### config.mk
export PLATFORM = ihp-sg13g2
export DESIGN_NAME = ahblite_user_regbank
export DESIGN_NICKNAME = d
export VERILOG_FILES = /design/src/rtl/ahblite_user_regbank.sv
export SDC_FILE = /design/constraint.sdc
export NUM_CORES = 1
export LEC_CHECK = 0
export BUFFER_PORTS_ARGS = -buffer_cell sg13g2_buf_4
export CORE_MARGIN = 20
export CORE_UTILIZATION = 45
export DETAILED_ROUTE_END_ITERATION = 10
export PLACE_DENSITY = 0.77
export SLEW_MARGIN = 20
export SYNTH_ARGS = -nofsm -noshare
export SYNTH_HDL_FRONTEND = slang
export SYNTH_SLANG_ARGS = --single-unit
### constraint.sdc
create_clock -name HCLK -period 1.45 [get_ports HCLK]
set_input_delay 0 -clock HCLK [delete_from_list [all_inputs] [get_ports HCLK]]
set_output_delay 0 -clock HCLK [all_outputs]
set_load 0.02 [all_outputs]
### src/rtl/ahblite_user_regbank.sv
// AHB-Lite slave exposing NUM_REGS 32-bit registers with write/set/clear/toggle ops and byte lanes.
// Define AHBLITE_USER_REGBANK_ERR_RESP_EN for two-cycle ERROR responses on illegal accesses.
module ahblite_user_regbank #(
  parameter int unsigned NUM_REGS = 4,
  parameter logic [31:0] REG0_RST = 32'hFFFFFFFF
) (
  input  logic                     HCLK,
  input  logic                     HRESETn,
  input  logic                     HSEL,
  input  logic [1:0]               HTRANS,
  input  logic [2:0]               HSIZE,
  input  logic [3:0]               HPROT,
  input  logic                     HWRITE,
  input  logic [31:0]              HADDR,
  input  logic [31:0]              HWDATA,
  input  logic                     HREADY,
  output logic                     HREADYOUT,
  output logic                     HRESP,
  output logic [31:0]              HRDATA,
  output logic [NUM_REGS*32-1:0]   REG_OUT,
  output logic [NUM_REGS-1:0]      REG_WSTB
);

`ifdef AHBLITE_USER_REGBANK_ERR_RESP_EN
  typedef enum logic [1:0] {IDLE, DATA, ERR1, ERR2} state_t;
`else
  typedef enum logic [0:0] {IDLE, DATA} state_t;
`endif

  state_t              state_q, state_d;
  logic [7:0]          addr_q, addr_d;
  logic [2:0]          size_q, size_d;
  logic                write_q, write_d;
  logic                legal_q, legal_d;
  logic [31:0]         regs_q [NUM_REGS];
  logic [31:0]         regs_d [NUM_REGS];
  logic [NUM_REGS-1:0] wstb_q, wstb_d;
  logic [31:0]         rdata_q, rdata_d;
  logic                hreadyout_q, hreadyout_d;
  logic                hresp_q, hresp_d;
  logic                accept, capture, addr_ok;
  logic                unused_inputs;

  assign unused_inputs = ^{HPROT, HTRANS[0], HADDR[31:8]};

  function automatic logic legal_access(input logic [7:0] addr, input logic [2:0] size);
    logic ok;
    ok = 1'b1;
    if (32'(addr[5:2]) >= NUM_REGS)           ok = 1'b0;
    if (size > 3'd2)                          ok = 1'b0;
    if (size == 3'd1 && addr[0])              ok = 1'b0;
    if (size == 3'd2 && addr[1:0] != 2'b00)   ok = 1'b0;
    return ok;
  endfunction

  function automatic logic [3:0] lane_mask(input logic [1:0] addr, input logic [2:0] size);
    logic [3:0] m;
    case (size)
      3'd0:    m = 4'b0001 << addr;
      3'd1:    m = addr[1] ? 4'b1100 : 4'b0011;
      default: m = 4'b1111;
    endcase
    return m;
  endfunction

  function automatic logic [31:0] apply_op(input logic [31:0] cur, input logic [31:0] wdata,
                                           input logic [1:0] op, input logic [3:0] lanes);
    logic [31:0] res;
    case (op)
      2'b00:   res = wdata;
      2'b01:   res = cur | wdata;
      2'b10:   res = cur & ~wdata;
      default: res = cur ^ wdata;
    endcase
    for (int unsigned b = 0; b < 4; b++) begin
      if (!lanes[b]) res[8*b +: 8] = cur[8*b +: 8];
    end
    return res;
  endfunction

  always_comb begin
    accept  = HSEL & HTRANS[1] & HREADY;
    addr_ok = legal_access(HADDR[7:0], HSIZE);
    capture = accept && (state_q == IDLE || state_q == DATA);

    state_d = IDLE;
    addr_d  = addr_q;
    size_d  = size_q;
    write_d = write_q;
    legal_d = legal_q;
    regs_d  = regs_q;
    wstb_d  = '0;
    rdata_d = '0;

    case (state_q)
      IDLE, DATA: begin
        if (accept) begin
`ifdef AHBLITE_USER_REGBANK_ERR_RESP_EN
          state_d = addr_ok ? DATA : ERR1;
`else
          state_d = DATA;
`endif
        end
      end
`ifdef AHBLITE_USER_REGBANK_ERR_RESP_EN
      ERR1:    state_d = ERR2;
      ERR2:    state_d = IDLE;
`endif
      default: state_d = IDLE;
    endcase

    if (capture) begin
      addr_d  = HADDR[7:0];
      size_d  = HSIZE;
      write_d = HWRITE;
      legal_d = addr_ok;
    end

    if (state_q == DATA && write_q && legal_q) begin
      for (int unsigned i = 0; i < NUM_REGS; i++) begin
        if (32'(addr_q[5:2]) == i) begin
          regs_d[i] = apply_op(regs_q[i], HWDATA, addr_q[7:6], lane_mask(addr_q[1:0], size_q));
          wstb_d[i] = 1'b1;
        end
      end
    end

    // Read data is taken from the next-state register image so a read right after a write sees it.
    if (capture && !HWRITE && addr_ok) begin
      for (int unsigned i = 0; i < NUM_REGS; i++) begin
        if (32'(HADDR[5:2]) == i) rdata_d = regs_d[i];
      end
    end

`ifdef AHBLITE_USER_REGBANK_ERR_RESP_EN
    hreadyout_d = (state_d != ERR1);
    hresp_d     = (state_d == ERR1) || (state_d == ERR2);
`else
    hreadyout_d = 1'b1;
    hresp_d     = 1'b0;
`endif
  end

  always_ff @(posedge HCLK or negedge HRESETn) begin
    if (!HRESETn) begin
      state_q     <= IDLE;
      addr_q      <= '0;
      size_q      <= '0;
      write_q     <= 1'b0;
      legal_q     <= 1'b0;
      wstb_q      <= '0;
      rdata_q     <= '0;
      hreadyout_q <= 1'b1;
      hresp_q     <= 1'b0;
      for (int unsigned i = 0; i < NUM_REGS; i++) begin
        regs_q[i] <= (i == 0) ? REG0_RST : '0;
      end
    end else begin
      state_q     <= state_d;
      addr_q      <= addr_d;
      size_q      <= size_d;
      write_q     <= write_d;
      legal_q     <= legal_d;
      wstb_q      <= wstb_d;
      rdata_q     <= rdata_d;
      hreadyout_q <= hreadyout_d;
      hresp_q     <= hresp_d;
      regs_q      <= regs_d;
    end
  end

  always_comb begin
    for (int unsigned i = 0; i < NUM_REGS; i++) begin
      REG_OUT[32*i +: 32] = regs_q[i];
    end
  end

  assign REG_WSTB  = wstb_q;
  assign HRDATA    = rdata_q;
  assign HREADYOUT = hreadyout_q;
  assign HRESP     = hresp_q;

endmodule

Word-level counts from Yosys, hierarchy flattened. Index checks and enable logic that the tools add are counted.

$lt $le $gt $ge: 2. Eq/ne operators: 11. Shift operators: 1. Muxes and demuxes: 50. Bitwise logic cells: 15. Reductions and logical operators: 12.

Operators by type and width (number): 32-bit case mux with 3 select lines (4); 32-bit two-way mux (9); 32-bit bitwise AND (4); 128-bit two-way mux (1); 8-bit two-way mux (16); 32-bit OR (4); 32-bit XOR (4); 4-bit two-way mux (10); 32-bit inverter (1); 4-bit by 2-bit == test with 1-bit output (second input constant) (4); 1-bit two-way mux (9); 4-bit by 1-bit == test with 1-bit output (second input constant) (2); 4-bit logical NOT (2); 4-bit case mux with 2 select lines (1); 3-bit by 1-bit == test with 1-bit output (second input constant) (2); 1-bit logical AND (6); 4-bit by 3-bit >= comparator with 1-bit output (second input constant) (1); 1-bit by 2-bit left shift with 4-bit output (first input constant) (1); 3-bit by 2-bit == test with 1-bit output (second input constant) (1); 3-bit by 2-bit > comparator with 1-bit output (second input constant) (1); 3-bit logical NOT (1); 1-bit bitwise AND (2); 2-bit by 1-bit == test with 1-bit output (second input constant) (1); 2-bit == test (second input constant) (1); 3 further kinds (3).

Bits in registers: 178. Input port bits: 78. Output and inout bits: 166. Word-level logic and storage cells: 102.

Longest topological paths before layout. Gate-level depths: netlist of run 1.

Word-level depth: 12. Depth in mapped cells: 11. Gate-level depth less buffers: 8.

Least setup slack after synthesis of run 1. No wires, ideal clock.

Path kind: register to register. Start point: register addr_q[3]. End point: register rdata_q[2], in the netlist HRDATA[2]. Setup time: 0.126 ns. Arrival: 1.225 ns. Data required time: 1.324 ns. Path slack: 0.099 ns. Cell stages (with the launch flop): 11. Path buffers: 4. Period minus slack after synthesis: 1.351 ns. Cell sequence: dfrbpq_1 buf_4 or2_1 or4_1 buf_4 buf_1 buf_2 o21ai_1 nand3_1 a22oi_1 a21oi_1.

Cells in the longest elaborated chain, start to end: 8. Elaborated cells between the ends (all ways): 14. Those cells by class: eq/ne: 3; mux: 10; reduce/logical: 1.

RTL lines: start, declared (RTL line 31) `logic [7:0] addr_q, addr_d;`; start signal, assigned (RTL line 160) `addr_q <= addr_d;`; 4-bit logical NOT (RTL line 121) `if (32'(addr_q[5:2]) == i) begin`; 32-bit two-way mux (RTL line 121); 128-bit two-way mux * (RTL line 119) `if (state_q == DATA && write_q && legal_q) begin`; 32-bit two-way mux (3 in series) (RTL line 131) `if (32'(HADDR[5:2]) == i) rdata_d = regs_d[i];`; 32-bit two-way mux * (RTL line 131); 32-bit two-way mux * (RTL line 129) `if (capture && !HWRITE && addr_ok) begin`; named net rdata_d[2] (RTL line 38) `logic [31:0] rdata_q, rdata_d;`; end signal, assigned (RTL line 165) `rdata_q <= rdata_d;`; end, declared (RTL line 38).

The timed path passes the listed nets; every way through them passes the cells marked *. A chain may end at the register's enable or synchronous reset.

==> reports/results.tsv, run 1 <==
metric	value	unit
multi_input_area	8961	µm²
yosysMostFrequentCell	dfrbpq_1	
worst_slack	-0.1563	ns
power.density	497.7	nW/µm²
maxCapViolCount	0	
die_height	245.2	µm
postSynthAreaPerCell	14.49	µm²
comb_power_share	0.139	
place_area	23740	µm²
grt_max_degree	17	
gp_routability_congestion	0.5561	
cts_tree	done	
switchingPower	2850	µW
htreeDepth	5	
crit_required	1.71	ns
clk_latency	0.38	ns
viasPerCell	6.676	
vdd_drop_max	12290	µV
violations	max-fanout violations, negative setup slack	
grt_pass1_vias	11850	
drive_above_1_share	0.2400	
clock_path_buffers	3	
path_max_fanout	6	
criticalPathCategory	reg2reg	
syn_inst	1307	
grt_setup_unrepaired	yes	
dp_hpwl	43950	µm
port_buffers	212	
num_tap_cells	0	
filler_cell_count	1956	
status	finished, violations left	
timing_worst_slew_pin_value	0.2674	ns
drc	0	
dieWidth	245.2	µm
ys_top_cells_by_area	dfrbpq_1, o21ai_1, nand2_1	
cts_root_buffer	buf_8	
regArea	8724	µm²
clkPwrFrac	0.366	
nNetsFinal	1920	
fin_hold_ws	0.02298	ns
tns	-3.512	ns
groute.usage.overall	0.1239	
netlist_area	18940	µm²
sequentialPowerShare	0.495	
ys_seq_elements	178	
clk_transition_reported_paths	0.03	ns
hold_viol	0	
overflow	0	
synth_warnings	1	
fin_skew	0.01129	ns
end_kind	flip-flop	
max_slew_margin	0.8934	
r2r_start	addr_q[5]	
area_growth	43.66	%
setup_violations	40	
wl	58140	µm
synth_area_leader_cell	dfrbpq_1	
intPower	10690	µW
worst_hold_path_type	in2async	
sw_frac_of_total	0.2104	
start_util	0.4613	
final_area	27210	µm²
ant_nets	0	
die_area	60100	µm²
synth_commonest_cells	dfrbpq_1, o21ai_1, nand2_1	
wl_per_cell	31.36	µm
cp-start-kind	flip-flop	
synth.top_cell.area_share	0.4605	
num_rows	53	
synthDistinctLibCells	35	
drtIter0Drc	1067	
final_max_slew_viol_count	0	
coreArea	41060	µm²
max_freq	622.5	MHz
ios	244	
grt_pass1_wl	86690	µm
ys.flop_type	dfrbpq_1	
firstDrtPassIters	5	
drv_fanout	1	
crit_start	addr_q[5]	
leakagePower	1.099	µW
cts.sinks	178	
utilization	0.6627	
via_count	12380	
yosysSeqAreaShare	0.4605	
diodes	0	
finalCriticalPeriod	1.606	ns
min_period_over_period	1.108	
cp.arrival	1.87	ns
antenna_found_initial	0	
totalPowerFinal	13540	µW
synth_nets	1385	
cts_buffers	49	
==> layer usage <==
layer | wire, µm | vias to the layer above | track usage
Metal1 | - | 5846 | -
Metal2 | 28120 | 5736 | 0.3077
Metal3 | 25270 | 776 | 0.1915
Metal4 | 4649 | 19 | 0.009948
Metal5 | 97 | - | 0
==> metrics by stage <==
stage,setup slack [ns],instances
3_3_place_gp,-0.07991,1685
2_1_floorplan,0.09865,1307
4_1_cts,-0.05911,1827
5_1_grt,-0.2075,1854
3_5_place_dp,-0.1082,1685
6_report,-0.1563,1854
==> cells by family (layout without fill, tap and decap cells) <==
| group | Yosys count | after routing | share of synthesized area |
|---|---|---|---|
| flip-flops | 178 | 178 | 0.4605 |
| other | 2 | 2 | 0.0007665 |
| AO/OA/AOI/OAI | 363 | 363 | 0.1875 |
| multiplexers | 12 | 12 | 0.01150 |
| buffers and inverters | 229 | 776 | 0.08249 |
| AND/OR/NAND/NOR | 523 | 523 | 0.2573 |
==> worst max-delay path: stages, from the launching register on <==
cell,delay (ns)
dfrbpq_1,0.17
nand2b_2,0.13
buf_2,0.10
nor4_2,0.22
buf_2,0.16
nand2_2,0.10
buf_8,0.11
buf_8,0.08
nand2_2,0.03
nand4_1,0.17
a221oi_1,0.17
nor2_1,0.06
==> area by class of cell <==
type,count,share of cell area
multi-input combinational,898,0.3293
clock inverter,14,0.002801
sequential,178,0.3206
tie,2,0.0005334
timing repair buffer,612,0.2706
clock buffer,49,0.05528
inverter,101,0.02087
==> power groups by stage <==
stage	Sequential, µW	Clock (µW)	Combinational, µW
final	6700	4960	1880
after global routing	6700	5180	2030
after CTS	6700	4940	1820
after detailed placement	6750	0	1690
after global placement	6740	0	1650
after floorplan	6730	0	960
==> flip-flops by register name, summed over array words and instances, names as in the netlist <==
register,count
size_q,3
REG_WSTB,4
addr_q,8
state_q,1
HRDATA,32
REG_OUT,128
legal_q,1
write_q,1
==> placed cells by master, fill, tap and decap left out, types with 19 or more instances in the layout <==
master	count
inv_1	111
dfrbpq_1	176
nor4_2	19
nor2_1	55
buf_2	49
and2_1	21
buf_8	77
o21ai_1	162
a22oi_1	69
a21oi_1	95
nand2_1	119
buf_1	244
nor3_1	38
dlygate4sd3_1	48
buf_4	226
nand4_1	67
nand3_1	58
==> repair_timing <==
action / 4_1_cts / 5_1_grt
cloned: 0 / 0
setup buffers: 32 / 33
hold buffers: 48 / 0
endpoints found under the setup margin: 39 / 56
gates resized for setup: 65 / 47
pin swaps: 59 / 62
hold endpoints to repair: 123 / 0
==> path summary, 6_finish.rpt <==
check,to,slack [ns],cells after the start
setup / recovery,HRDATA[23],-0.16,11
min in group HCLK,addr_q[6],0.06,4
hold reg to reg,REG_OUT[83],0.31,2
hold / removal,REG_OUT[5],0.02,2
max in group asynchronous,REG_OUT[88],1.05,3
setup reg to reg,HRDATA[23],-0.16,11
(Power assumes the default switching activity.)
==> inputs of run 2 (changes only) <==
--- a/config.mk
+++ b/config.mk
@@ -10,6 +10,7 @@
 export CORE_UTILIZATION = 45
 export DETAILED_ROUTE_END_ITERATION = 10
 export PLACE_DENSITY = 0.77
+export RECOVER_POWER = 25
 export SLEW_MARGIN = 20
 export SYNTH_ARGS = -nofsm -noshare
 export SYNTH_HDL_FRONTEND = slang
==> reports/results.tsv, run 2 (same netlist as run 1, synthesis figures left out) <==
metric	value	unit
status	finished, violations left	
violations	max-fanout violations, negative setup slack	
cts_root_buffer	buf_8	
grt_max_degree	17	
route.metal3.wl	25280	µm
drv_fanout	1	
tns	-3.553	ns
die_area	60100	µm²
clk_transition_reported_paths	0.03	ns
num_tap_cells	0	
dp_hpwl	43950	µm
timing_worst_slew_pin_value	0.2663	ns
diodes	0	
placedCellCount	1685	
drive_above_1_share	0.2379	
final_area	27200	µm²
htreeDepth	5	
largest_reg_flops	128	
port_buffers	212	
grt_setup_unrepaired	yes	
leakagePower	1.099	µW
hold_viol	0	
cp-start-kind	flip-flop	
wl_per_cell	31.40	µm
cp.arrival	1.87	ns
end_kind	flip-flop	
criticalPathCategory	reg2reg	
instances_no_fill	1854	
ant_nets	0	
fin_skew	0.01171	ns
firstDrtPassIters	4	
die_height	245.2	µm
area_growth	43.60	%
num_rows	53	
wl	58220	µm
start_util	0.4613	
cts.sinks	178	
overflow	0	
drt-metal2-wl	28420	µm
vdd_drop_max	12290	µV
path_max_fanout	6	
via_count	12400	
nNetsFinal	1920	
worst_slack	-0.1569	ns
clock_path_buffers	3	
maxCapViolCount	0	
clk_latency	0.38	ns
finalCriticalPeriod	1.607	ns
layout_commonest_cell	buf_1	
pre_cts_slack	-0.1082	ns
cts_buffers	49	
drtIter0Drc	1020	
grt_pass1_vias	11850	
most-common-layout-cells	buf_1, buf_4, dfrbpq_1, o21ai_1, nand2_1	
cts_tree	done	
drc	0	
min_period_over_period	1.108	
final_max_slew_viol_count	0	
worst_hold_path_type	in2reg	
crit_required	1.71	ns
groute.usage.overall	0.1239	
viasPerCell	6.688	
dieWidth	245.2	µm
grt_pass1_wl	86690	µm
setup_violations	40	
max_slew_margin	0.8938	
coreArea	41060	µm²
power.density	498.0	nW/µm²
antenna_found_initial	0	
ios	244	
max_freq	622.3	MHz
fin_hold_ws	0.05949	ns
metal4_length	4416	µm
place_area	23740	µm²
gp_routability_congestion	0.5561	
run 2: cell count changes in the layout (fill, tap and decap cells not counted):
| cell | change |
|---|---|
| buf_1 | +4 |
| buf_4 | -1 |
| buf_2 | -3 |
run 2: final cells by class:
| class | count | area [µm²] |
|---|---|---|
| Timing Repair Buffer | 612 | 7350 |
| Clock buffer | 49 | 1504 |
| Fill cell | 1959 | 13860 |
| Inverter | 101 | 567.9 |
| Sequential cell | 178 | 8724 |
| Tie cell | 2 | 14.52 |
| Multi-Input combinational cell | 898 | 8961 |
| Clock inverter | 14 | 76.20 |
run 2: final timing paths:
check	slack, ns	start	cells after the start	endpoint
worst max-delay path	-0.16	addr_q[5]	11	HRDATA[23]
worst min-delay path	0.06	HTRANS[1]	4	addr_q[6]
worst max register to register	-0.16	addr_q[5]	11	HRDATA[23]
worst min register to register	0.31	REG_OUT[83]	2	REG_OUT[83]
max in group asynchronous	0.85	HRESETn	3	REG_OUT[7]
min in group asynchronous	0.24	HRESETn	2	HRDATA[16]
run 2: metrics by stage:
step	total power [µW]	util
2_1_floorplan	7695	-
3_3_place_gp	8390	0.5781
3_5_place_dp	8439	0.5781
4_1_cts	13470	0.6507
5_1_grt	13910	0.6624
6_report	13540	0.6624
run 2: report_power, final:
group          switching (µW)  internal, µW  total, µW
logic                    1130           752       1890
clock network            1650          3300       4960
registers                68.6          6630       6700
run 2: what timing repair did:
action	in CTS	in global routing
gates resized for setup	65	47
pin swaps	59	62
hold buffers	48	0
setup buffers	32	33
setup endpoints to repair	39	56
endpoints found under the hold margin	123	0
run 2: worst max-delay path, stage by stage (launching register included):
cell and delay, ns:
dfrbpq_1 0.17, nand2b_2 0.13, buf_2 0.10, nor4_2 0.22, buf_2 0.16, nand2_2 0.10
buf_8 0.11, buf_8 0.08, nand2_2 0.03, nand4_1 0.17, a221oi_1 0.17, nor2_1 0.06
run 2: metal layers:
layer	GRT usage	up-vias	share of wire
Metal1	-	5848	-
Metal4	0.009948	24	0.076
Metal5	0	-	0.0017
Metal2	0.3077	5776	0.49
Metal3	0.1915	752	0.43
==> inputs of run 3 (changes only) <==
--- a/config.mk
+++ b/config.mk
@@ -9,6 +9,7 @@
 export CORE_MARGIN = 20
 export CORE_UTILIZATION = 45
 export DETAILED_ROUTE_END_ITERATION = 10
+export HOLD_SLACK_MARGIN = 0.06
 export PLACE_DENSITY = 0.77
 export RECOVER_POWER = 25
 export SLEW_MARGIN = 20
==> reports/results.tsv, run 3 (same netlist as run 1, synthesis figures left out) <==
metric	value	unit
firstDrtPassIters	5	
gp_routability_congestion	0.5561	
clk_latency	0.38	ns
cp-start-kind	flip-flop	
violations	max-fanout violations, negative setup slack	
diodes	0	
area_growth	42.66	%
viasPerCell	6.683	
final_area	27020	µm²
worst_hold_path_type	in2reg	
min_period_over_period	1.101	
timing_worst_slew_pin_value	0.2717	ns
hold_viol	0	
multi_input_area	8961	µm²
htreeDepth	5	
groute.usage.overall	0.1239	
start_util	0.4613	
ios	244	
die_area	60100	µm²
place_area	23740	µm²
antenna_found_initial	0	
drive_above_1_share	0.2220	
regArea	8724	µm²
grt_pass1_wl	86690	µm
fin_skew	0.01079	ns
path_max_fanout	6	
drv_fanout	1	
final_max_slew_viol_count	0	
metal4_length	4813	µm
cts_root_buffer	buf_8	
worst_slack	-0.1471	ns
filler_cell_count	1976	
totalPowerFinal	13550	µW
vdd_drop_max	9880	µV
dieWidth	245.2	µm
cts_buffers	49	
cp.arrival	1.86	ns
drc	0	
leakagePower	1.103	µW
wl_per_cell	31.35	µm
clk_transition_reported_paths	0.03	ns
criticalPathCategory	reg2reg	
coreArea	41060	µm²
maxCapViolCount	0	
most-common-layout-cells	buf_1, buf_4, dfrbpq_1, o21ai_1, nand2_1	
cts.sinks	178	
crit_required	1.71	ns
end_kind	flip-flop	
layout_commonest_cell	buf_1	
grt_max_degree	17	
grt_pass1_vias	11860	
setup_violations	40	
drt-metal2-wl	27990	µm
die_height	245.2	µm
tns	-3.046	ns
max_freq	626.1	MHz
largest_reg_flops	128	
via_count	12400	
num_tap_cells	0	
overflow	0	
wl	58180	µm
clock_path_buffers	3	
dp_hpwl	43950	µm
fin_hold_ws	0.08696	ns
num_rows	53	
route.metal3.wl	25310	µm
ant_nets	0	
nNetsFinal	1922	
status	finished, violations left	
cts_tree	done	
port_buffers	212	
finalCriticalPeriod	1.597	ns
power.density	501.4	nW/µm²
drtIter0Drc	968	
grt_setup_unrepaired	yes	
max_slew_margin	0.8917	
==> run 3: cell count changes in the layout (fill, tap and decap cells not counted), sizes merged <==
cell | previous run | this run
dlygate4sd3 | 48 | 50
==> run 3: layout make-up <==
class	instances	share of cell area
sequential	178	0.3229
clock inverter	14	0.002820
clock buffer	49	0.05567
inverter	101	0.02102
timing repair buffer	614	0.2654
tie	2	0.0005372
multi-input combinational	898	0.3317
==> run 3: stage by stage <==
stage	worst slack, ns	util	std cells
2_1_floorplan	0.09865	-	1307
3_3_place_gp	-0.07991	0.5781	1685
3_5_place_dp	-0.1082	0.5781	1685
4_1_cts	-0.05911	0.6515	1829
5_1_grt	-0.2075	0.6580	1856
6_report	-0.1471	0.6580	1856
==> run 3: metal layers <==
| metal | share of wire | track usage | vias up |
|---|---|---|---|
| Metal5 | 0.0013 | 0 | - |
| Metal4 | 0.083 | 0.009948 | 17 |
| Metal3 | 0.43 | 0.1915 | 804 |
| Metal2 | 0.48 | 0.3077 | 5736 |
| Metal1 | - | - | 5846 |
==> run 3: final timing paths <==
kind | from | to | slack [ns] | cells after the start
max | addr_q[5] | HRDATA[23] | -0.15 | 11
min | HWRITE | HRDATA[15] | 0.09 | 4
max reg2reg | addr_q[5] | HRDATA[23] | -0.15 | 11
min reg2reg | REG_OUT[83] | REG_OUT[83] | 0.32 | 2
max in group asynchronous | HRESETn | REG_OUT[71] | 0.50 | 4
min in group asynchronous | HRESETn | HRDATA[16] | 0.60 | 3
==> run 3: where the power goes <==
group | internal (µW) | switching, µW | total (µW)
Clock | 3300 | 1650 | 4960
Sequential | 6630 | 66.5 | 6700
Combinational | 762 | 1130 | 1890
==> run 3: worst max-delay path: stages (launching register included) <==
cell,delay (ns)
dfrbpq_1,0.17
nand2b_2,0.13
buf_2,0.10
nor4_2,0.21
buf_2,0.15
nand2_2,0.10
buf_8,0.11
buf_8,0.08
nand2_2,0.03
nand4_1,0.17
a221oi_1,0.17
nor2_1,0.06
==> run 3: what timing repair did <==
action | in CTS | in global routing
hold endpoints to repair | 163 | 0
pin swaps | 59 | 62
endpoints found under the setup margin | 39 | 56
setup buffers | 32 | 33
gates resized for setup | 65 | 47
hold buffers | 50 | 0
